File: config.mk
export PLATFORM = asap7
export DESIGN_NAME = phase_scheduler
export DESIGN_NICKNAME = d
export VERILOG_FILES = /design/src/rtl/phase_scheduler.sv
export SDC_FILE = /design/constraint.sdc
export NUM_CORES = 1
export LEC_CHECK = 0
export BUFFER_PORTS_ARGS = -buffer_cell BUFx2_ASAP7_75t_R
export CAP_MARGIN = 15
export CORE_MARGIN = 1
export CORE_UTILIZATION = 57
export CORNER = WC
export CTS_CLUSTER_DIAMETER = 20
export DETAILED_ROUTE_END_ITERATION = 6
export HOLD_SLACK_MARGIN = 5.0
export MAX_ROUTING_LAYER = M5
export PLACE_DENSITY = 0.8
export SYNTH_ARGS = -nofsm -noshare
export SYNTH_HDL_FRONTEND = slang
export SYNTH_SLANG_ARGS = --single-unit
File: constraint.sdc
# times in ps, capacitances in fF
create_clock -name clk -period 710 [get_ports clk]
set_input_delay 142 -clock clk [delete_from_list [all_inputs] [get_ports clk]]
set_output_delay 142 -clock clk [all_outputs]
set_load 2 [all_outputs]
File: src/rtl/phase_scheduler.sv
// phase_scheduler: right-of-way controller for a four-approach intersection.
// Picks one approach at a time, with preferential override and per-approach
// forced red, and walks it through green, yellow and all-red clearance.
// Also provides a flashing-yellow attention mode.
//
// Ports:
//   clk            system clock, rising edge
//   rst            synchronous reset, active-high
//   attention      request flashing-yellow mode
//   requests[3:0]  per-approach vehicle demand
//   preferentials  per-approach priority-vehicle demand
//   force_reds     per-approach inhibit (held red, never granted)
//   ltfs[3:0]      lamps per approach, index 0 red / 1 yellow / 2 green
//   grant[3:0]     one-hot approach currently green or yellow, else 0
//
// state    | meaning
// ---------+---------------------------------------------------------
// S_CLEAR  | all red; arbitrate once clearance time has elapsed
// S_GREEN  | granted approach green; timer counts green cycles
// S_YELLOW | granted approach yellow for a fixed time
// S_ATTN   | flashing yellow on non-inhibited approaches, no grant

module phase_scheduler #(
  parameter int GREEN_MIN = 4,
  parameter int GREEN_MAX = 8,
  parameter int YELLOW_T  = 2,
  parameter int CLEAR_T   = 2,
  parameter int BLINK_T   = 2
) (
  input  logic             clk,
  input  logic             rst,
  input  logic             attention,
  input  logic [3:0]       requests,
  input  logic [3:0]       preferentials,
  input  logic [3:0]       force_reds,
  output logic [3:0][0:2]  ltfs,
  output logic [3:0]       grant
);

  localparam int M1 = (GREEN_MAX > YELLOW_T) ? GREEN_MAX : YELLOW_T;
  localparam int M2 = (M1 > CLEAR_T) ? M1 : CLEAR_T;
  localparam int M3 = (M2 > 2 * BLINK_T) ? M2 : 2 * BLINK_T;
  localparam int TW = $clog2(M3 + 1);

  localparam logic [TW-1:0] GMIN_LAST = TW'(GREEN_MIN - 1);
  localparam logic [TW-1:0] GMAX_LAST = TW'(GREEN_MAX - 1);
  localparam logic [TW-1:0] YEL_LAST  = TW'(YELLOW_T - 1);
  localparam logic [TW-1:0] CLR_LAST  = TW'(CLEAR_T - 1);
  localparam logic [TW-1:0] BLINK_ON  = TW'(BLINK_T);
  localparam logic [TW-1:0] ATTN_LAST = TW'(2 * BLINK_T - 1);

  localparam logic [2:0] L_RED  = 3'b100;
  localparam logic [2:0] L_YEL  = 3'b010;
  localparam logic [2:0] L_GRN  = 3'b001;
  localparam logic [2:0] L_DARK = 3'b000;

  typedef enum logic [1:0] {S_CLEAR, S_GREEN, S_YELLOW, S_ATTN} state_t;

  state_t          state_q, state_d;
  logic [TW-1:0]   timer_q, timer_d;
  logic [1:0]      rr_ptr_q, rr_ptr_d;
  logic [1:0]      g_q, g_d;
  logic [3:0][0:2] ltfs_q, ltfs_d;
  logic [3:0]      grant_q, grant_d;

  logic [3:0] eligible, pref_elig, onehot_g;
  logic [1:0] winner, idx;
  logic       found, end_green;

  // Arbitration: preferential lowest index first, else round-robin from rr_ptr.
  always_comb begin
    eligible  = (requests | preferentials) & ~force_reds;
    pref_elig = preferentials & ~force_reds;
    winner    = rr_ptr_q;
    found     = 1'b0;
    idx       = 2'd0;
    if (pref_elig != 4'd0) begin
      for (int i = 3; i >= 0; i--) begin
        if (pref_elig[i]) winner = 2'(i);
      end
    end else begin
      for (int k = 0; k < 4; k++) begin
        idx = rr_ptr_q + 2'(k);
        if (!found && eligible[idx]) begin
          winner = idx;
          found  = 1'b1;
        end
      end
    end
  end

  always_comb begin
    onehot_g  = 4'b0001 << g_q;
    end_green = force_reds[g_q]
             || ((timer_q >= GMIN_LAST) && !(requests[g_q] || preferentials[g_q]))
             || ((timer_q >= GMIN_LAST) && ((pref_elig & ~onehot_g) != 4'd0))
             || ((timer_q == GMAX_LAST) && ((eligible & ~onehot_g) != 4'd0));
  end

  always_comb begin
    state_d  = state_q;
    timer_d  = timer_q;
    rr_ptr_d = rr_ptr_q;
    g_d      = g_q;

    if (attention && state_q != S_ATTN) begin
      state_d = S_ATTN;
      timer_d = '0;
    end else begin
      case (state_q)
        S_CLEAR: begin
          if (timer_q >= CLR_LAST) begin
            // Timer stays saturated so arbitration is retried every cycle.
            timer_d = CLR_LAST;
            if (eligible != 4'd0) begin
              state_d  = S_GREEN;
              timer_d  = '0;
              g_d      = winner;
              rr_ptr_d = winner + 2'd1;
            end
          end else begin
            timer_d = timer_q + 1'b1;
          end
        end
        S_GREEN: begin
          if (end_green) begin
            state_d = S_YELLOW;
            timer_d = '0;
          end else if (timer_q != GMAX_LAST) begin
            timer_d = timer_q + 1'b1;
          end
        end
        S_YELLOW: begin
          if (timer_q >= YEL_LAST) begin
            state_d = S_CLEAR;
            timer_d = '0;
          end else begin
            timer_d = timer_q + 1'b1;
          end
        end
        S_ATTN: begin
          if (!attention) begin
            state_d = S_CLEAR;
            timer_d = '0;
          end else if (timer_q >= ATTN_LAST) begin
            timer_d = '0;
          end else begin
            timer_d = timer_q + 1'b1;
          end
        end
        default: begin
          state_d = S_CLEAR;
          timer_d = '0;
        end
      endcase
    end
  end

  // Lamps are decoded from the next state so each pattern appears on the
  // edge that enters its state.
  always_comb begin
    ltfs_d  = {4{L_RED}};
    grant_d = 4'd0;
    case (state_d)
      S_GREEN: begin
        ltfs_d[g_d] = L_GRN;
        grant_d     = 4'b0001 << g_d;
      end
      S_YELLOW: begin
        ltfs_d[g_d] = L_YEL;
        grant_d     = 4'b0001 << g_d;
      end
      S_ATTN: begin
        for (int i = 0; i < 4; i++) begin
          if (!force_reds[i]) ltfs_d[i] = (timer_d < BLINK_ON) ? L_YEL : L_DARK;
        end
      end
      default: ;
    endcase
  end

  always_ff @(posedge clk) begin
    if (rst) begin
      state_q  <= S_CLEAR;
      timer_q  <= '0;
      rr_ptr_q <= 2'd0;
      g_q      <= 2'd0;
      ltfs_q   <= {4{L_RED}};
      grant_q  <= 4'd0;
    end else begin
      state_q  <= state_d;
      timer_q  <= timer_d;
      rr_ptr_q <= rr_ptr_d;
      g_q      <= g_d;
      ltfs_q   <= ltfs_d;
      grant_q  <= grant_d;
    end
  end

  assign ltfs  = ltfs_q;
  assign grant = grant_q;

endmodule

==> metrics.md, run 1 <==
| Metric | Value |
|---|---|
| Outcome | finished clean |
| Crit path required time | 766 ps |
| Global-route usage over all layers | 9.976% |
| Initial DRT Pass Iterations | 2 |
| Synth area leader | DFFHQNx1 |
| Num CTS Buffers | 3 |
| Post-cts resize count | 0 |
| Leak pwr | 341.1 nW |
| Top cell type's share of synthesized area | 28.43% |
| Synth area leaders | DFFHQNx1, NOR2x1, OA21x2 |
| Worst Tran Pin Value | 161.9 ps |
| Clock tree sinks | 26 |
| Vias in the first global route | 1,816 |
| Die area | 78.13 um^2 |
| Worst Setup EP | timer_q[0]$_SDFFE_PP0P_ |
| Worst Setup SP | g_q[0]$_SDFF_PP0_ |
| Max clock buf depth | 2 |
| CP arrival | 630 ps |
| Clk network pwr share | 18.4% |
| First-pass GRT wire length | 780 um |
| Setup TNS | 0 ps |
| Syn Std Cell Area | 26.67 um^2 |
| Grt ovf | 0 |
| Seq pwr share | 49.8% |
| Post-CTS Repair Setup Buffers | 0 |
| Antenna Cells | 0 |
| Antenna-violating nets left | 0 |
| WL final | 474 um |
| Yosys warnings | 1 |
| Fraction of layout cells with a size suffix above 1 | 36.25% |
| Fmax | 1742 MHz |
| IO Pins | 31 |
| M2 Track Usage GR | 17.57% |
| Layout area overhead | 10.88% |
| DR WL/cell | 1.575 um |
| Vias per cell | 6.724 |
| Fin crit period | 574.1 ps |
| Total number of H-tree levels | 1 |
| TritonCTS clock tree | built |
| Skew final | 9.302 ps |
| Crit path max fanout | 10 |
| CP Class | reg2reg |
| RSZ-0062 raised after global routing | no |
| Most frequent cells in the layout | BUFx2, INVx1, DFFHQNx1 |
| DR DRC count | 0 |
| Sw power | 0.02425 mW |
| Final Instance Count excl. Fillers | 301 |
| Synth Instances | 228 |
| Peak supply drop | 0.7140 mV |
| RR Startpoint | g_q[0]$_SDFF_PP0_ |
| Fin crit share | 80.86% |
| Combinational share of power | 31.8% |
| Largest net degree at the start of global routing | 16 |
| Nets | 267 |
| Reg2reg path depth | 8 |
| Setup Viol. Count Final | 0 |
| Setup crit start kind | flip-flop |
| Die W | 8.839 um |
| Grt M3 use | 15.84% |
| Worst reg2reg setup slack | 136 ps |
| FP Rows | 25 |
| Hold Fails Final Rpt | 0 |
| CTS root buffer | BUFx2 |
| Die Ht | 8.839 um |
| Gp weighted congestion | 0.5403 |
| Pwr per Cell Area | 2568 mW/mm^2 |
| Syn avg cell area | 0.1170 um^2 |
| Initial core utilization | 58.06% |
| Busiest metal layer after global routing | M2 |
| Buffers on Ports | 30 |
| Cells after DPL | 297 |
| Layout Utilization | 64.38% |
| Core box area | 45.93 um^2 |
| Switching Fraction | 31.94% |
| Endpoint of the worst register-to-register path | timer_q[0]$_SDFFE_PP0P_ |
| Synth cell types | 32 |
| Leading cell type in the layout, fill and taps excluded | BUFx2 |
| Routed vias | 2,024 |
| Hold-fix buffers, CTS | 0 |
| Pint | 0.05133 mW |
| HP Class | in2reg |
| Post-DP HPWL | 381.2 um |
| DRT iter0 DRCs | 24 |
| Syn nets | 243 |
| Worst skew pair latency | 75 ps |
| Reg clk slew, reported paths | 65 ps |
| Final Max Tran Viols | 0 |
| Synth Register Bits | 26 |
| Total of max-cap violations | 0 |
| M4 Usage GRT | 1.917% |
| Slew HR | 49.42% |
| Critical path endpoint category | flip-flop |
| Post-synthesis sequential area ratio | 28.43% |
==> power groups by stage <==
stage               Sequential [mW]  Combinational [mW]  Clock [mW]
floorplan                    0.0384              0.0210           0
global placement             0.0392              0.0239           0
detailed placement           0.0392              0.0240           0
CTS                          0.0378              0.0240      0.0142
global route                 0.0380              0.0253      0.0152
finish                       0.0378              0.0241      0.0140
==> cells by family after synthesis <==
logic type,Yosys count,synth area share (%)
and+or+nand+nor,88,29.96
AOI/OAI and AO/OA,69,31.16
buffers and inverters,43,9.185
DFF,26,28.43
xor gates and xnor gates,2,1.258
==> metal layers <==
metal | up-vias | wire length, um
M7 | - | 0
M1 | 841 | -
M5 | 0 | 6
M4 | 10 | 59
M6 | 0 | 0
M3 | 149 | 227
M2 | 1024 | 181
==> stage by stage <==
stage / hold WS [ps] / cell area [um^2] / setup WS (ps) / total power, mW
floorplan: 113.1 / 26.67 / 117.6 / 0.05944
global placement: 122.9 / 29.28 / 67.46 / 0.06312
detailed placement: 121.7 / 29.28 / 64.46 / 0.06318
CTS: 100.1 / 29.57 / 138.4 / 0.07608
global route: 97.20 / 29.57 / 118.4 / 0.07844
finish: 99.92 / 29.57 / 135.9 / 0.07592
==> flip-flops by register name, summed over array words and instances, names as in the netlist <==
register and count:
g_q 2, rr_ptr_q 2, grant 4, timer_q 4, ltfs 12, state_q 2
==> layout make-up <==
| cell class | instances | area, um^2 |
|---|---|---|
| clock buffer | 3 | 0.2187 |
| clock inverter | 1 | 0.07290 |
| fill | 246 | 16.36 |
| inverter | 32 | 1.414 |
| multi-input combinational | 159 | 16.64 |
| sequential | 26 | 7.582 |
| tap | 50 | 1.458 |
| timing repair buffer | 30 | 2.187 |
==> worst min-delay path by stage <==
stage | from | endpoint | slack, ps | cells past startpoint
4_1_cts | force_reds[3] | ltfs[11]$_SDFF_PP1_ | 100 | 2
6_report | force_reds[3] | ltfs[11]$_SDFF_PP1_ | 100 | 2
3_3_place_gp | timer_q[3]$_SDFF_PP0_ | timer_q[3]$_SDFF_PP0_ | 123 | 2
2_1_floorplan | timer_q[3]$_SDFF_PP0_ | timer_q[3]$_SDFF_PP0_ | 113 | 2
3_5_place_dp | timer_q[3]$_SDFF_PP0_ | timer_q[3]$_SDFF_PP0_ | 122 | 2
5_1_grt | force_reds[1] | ltfs[5]$_SDFF_PP1_ | 97 | 2
==> worst max-delay path: stages (launching register included) <==
cell,delay [ps]
DFFHQNx1,142
INVx1,53
OA211x2,61
OA22x2,41
OA31x2,46
AOI211x1,83
OA21x2,63
OA21x2,31
OA211x2,36
==> Yosys cell counts, drive strengths merged <==
cell type,instances
AND2,14
NAND3,1
AND4,3
AOI21,5
XNOR2,2
AND3,9
OAI21,6
OR3,5
NOR3,1
DFFHQN,26
OA21,14
OA31,1
AND5,1
AO32,9
AOI221,2
INV,32
OA22,2
AOI211,3
AO21,8
OR2,12
OAI22,1
BUF,11
OA211,12
NOR2,21
AO22,1
AO221,5
OR4,5
NAND2,16
No activity file was read; power rests on OpenSTA's default activity.
==> run 2, diff against run 1 <==
Settings changed: CORE_UTILIZATION 57 to 52, PLACE_DENSITY 0.8 to 0.77.
Clock period 710 ps to 480 ps, I/O delays scaled along.
==> run 2 against run 1 <==
Sequential power up 46%. First-iteration DRC count up 71%. Register-to-register slack worse by 160 ps. The run now ends with setup timing unresolved. Critical path type unchanged. Sequential cell count unchanged. Maximum frequency up 13%. Sequential share of layout area down 4.6 points. Routed wire length up 20%. Largest cell class unchanged.
==> metrics.md, run 2 (synthesis results as in run 1) <==
| Metric | Value |
|---|---|
| Hold Fails Final Rpt | 0 |
| Vias in the first global route | 2,083 |
| Fmax | 1972 MHz |
| CP Class | reg2reg |
| FP Rows | 26 |
| Fin crit share | 105.6% |
| Family with the most delay on the worst path | compound AO/OA/AOI/OAI gates |
| Worst reg2reg setup slack | -27 ps |
| Fraction of layout cells with a size suffix above 1 | 52.63% |
| DR WL/cell | 1.523 um |
| Seq pwr share | 43.7% |
| CP Cell Sequence | OR2x2, AO32x1, AO221x1, OA31x2, AOI211x1, OA21x2, OA21x2, OA211x2 |
| RR Startpoint | g_q[0]$_SDFF_PP0_ |
| Fin crit period | 507.0 ps |
| Vias per cell | 6.408 |
| Initial core utilization | 53.29% |
| Total number of H-tree levels | 1 |
| Slew HR | 60.92% |
| IO Pins | 31 |
| DR DRC count | 0 |
| Pint | 0.08651 mW |
| PnR worst setup slack | -27.02 ps |
| Largest register FFs | 12 |
| WHS | 52.58 ps |
| Hold Path Cell Cnt | 2 |
| WL M2 | 216 um |
| TritonCTS clock tree | built |
| Most frequent cells in the layout | BUFx2, INVx1, DFFHQNx1 |
| Leak pwr | 476.3 nW |
| M4 Wirelength | 54 um |
| Clk network pwr share | 18.0% |
| Hold-fix buffers, CTS | 0 |
| CP arrival | 561 ps |
| Nets | 339 |
| Worst skew pair latency | 75 ps |
| CP Depth | 8 |
| WL final | 571 um |
| CP most frequent cell | OA21x2 |
| Antenna-violating nets left | 0 |
| Die W | 9.161 um |
| Sw power | 0.03882 mW |
| Initial DRT Pass Iterations | 2 |
| Crit path max fanout | 6 |
| M3 WL | 291 um |
| HP Class | in2reg |
| Gp weighted congestion | 0.5894 |
| Worst Tran Pin Value | 125.1 ps |
| DRT iter0 DRCs | 41 |
| Grt ovf | 0 |
| Setup TNS | -139.1 ps |
| Global-route usage over all layers | 10.42% |
| Setup Viol. Count Final | 11 |
| Num CTS Buffers | 3 |
| Post-DP HPWL | 457.8 um |
| First-pass GRT wire length | 887 um |
| Outcome | finished, violations left |
| Layout area overhead | 35.32% |
| Max incr delay on CP | 117 ps |
| Max clock buf depth | 2 |
| Critical path endpoint category | flip-flop |
| Post-DP Area | 34.64 um^2 |
| Switching Fraction | 30.85% |
| Leading cell type in the layout, fill and taps excluded | BUFx2 |
| Buffers on Ports | 30 |
| Endpoint of the worst register-to-register path | timer_q[0]$_SDFFE_PP0P_ |
| Setup crit start kind | flip-flop |
| Peak supply drop | 0.9625 mV |
| Final Max Tran Viols | 0 |
| Die Ht | 9.161 um |
| Buffers and inverters on the worst path | 0 |
| Die area | 83.92 um^2 |
| Antenna Cells | 0 |
| Combinational share of power | 38.3% |
| CTS root buffer | BUFx2 |
| Layout Utilization | 72.12% |
| Reg clk slew, reported paths | 67 ps |
| Core box area | 50.04 um^2 |
| Min-Delay Endpoint | ltfs[11]$_SDFF_PP1_ |
| Total of max-cap violations | 0 |
| Final instance area | 36.09 um^2 |
| Violated checks | setup timing |
| RSZ-0062 raised after global routing | yes |
| Crit path required time | 534 ps |
| Pwr per Cell Area | 3486 mW/mm^2 |
| Hold Startpoint | force_reds[3] |
| Routed vias | 2,403 |
| Filler instances | 273 |
| Clock tree sinks | 26 |
| Reg2reg path depth | 8 |
| Largest net degree at the start of global routing | 15 |
| Skew final | 7.895 ps |
| CP max stage cell | DFFHQNx1 |
[run 2: cell count changes in the layout (fill, tap and decap cells not counted), sizes merged]
cell	previous run	this run
AO21	8	9
BUF	33	105
INV	33	32
[run 2: routing by layer]
layer | share of wire (%) | track usage (%) | vias to the layer above
M4 | 9.5 | 1.676 | 13
M5 | 1.4 | 1.852 | 0
M2 | 38 | 18.11 | 1254
M1 | - | - | 987
M3 | 51 | 16.85 | 149
M7 | 0 | - | -
M6 | 0 | - | 0
[run 2: stage by stage]
stage | worst slack [ps] | power [mW] | instances
floorplan | -51.42 | 0.08855 | 228
global placement | -57.71 | 0.1018 | 361
detailed placement | -61.27 | 0.1022 | 361
CTS | -26.11 | 0.1248 | 370
global route | -38.98 | 0.1296 | 375
finish | -27.02 | 0.1258 | 375
[run 2: worst max path at each step]
stage,end,slack (ps),start
floorplan,timer_q[0]$_SDFFE_PP0P_,-51,g_q[0]$_SDFF_PP0_
global placement,ltfs[0]$_SDFF_PP0_,-58,requests[3]
detailed placement,ltfs[0]$_SDFF_PP0_,-61,requests[3]
CTS,timer_q[0]$_SDFFE_PP0P_,-26,g_q[0]$_SDFF_PP0_
global route,timer_q[0]$_SDFFE_PP0P_,-39,g_q[0]$_SDFF_PP0_
finish,timer_q[0]$_SDFFE_PP0P_,-27,g_q[0]$_SDFF_PP0_
[run 2: repair_timing]
| action | 4_1_cts | 5_1_grt |
|---|---|---|
| gates resized for setup | 8 | 5 |
| endpoints found under the hold margin | 0 | 0 |
| gates cloned | 0 | 1 |
| endpoints found under the setup margin | 14 | 18 |
| pin swaps | 7 | 14 |
| setup buffers | 5 | 4 |
[run 2: power groups by stage]
stage	sequential (mW)	combinational (mW)	clock, mW
finish	0.0550	0.0482	0.0226
global route	0.0552	0.0501	0.0244
CTS	0.0550	0.0465	0.0232
detailed placement	0.0570	0.0452	0
global placement	0.0570	0.0448	0
floorplan	0.0568	0.0317	0
[run 2: area by class of cell]
type	count	area, um^2	area share, %
Tap cell	52	1.516	4.202
Timing Repair Buffer	101	8.034	22.26
Multi-Input combinational cell	160	17.10	47.39
Clock buffer	4	0.3353	0.9293
Inverter	32	1.516	4.202
Sequential cell	26	7.582	21.01
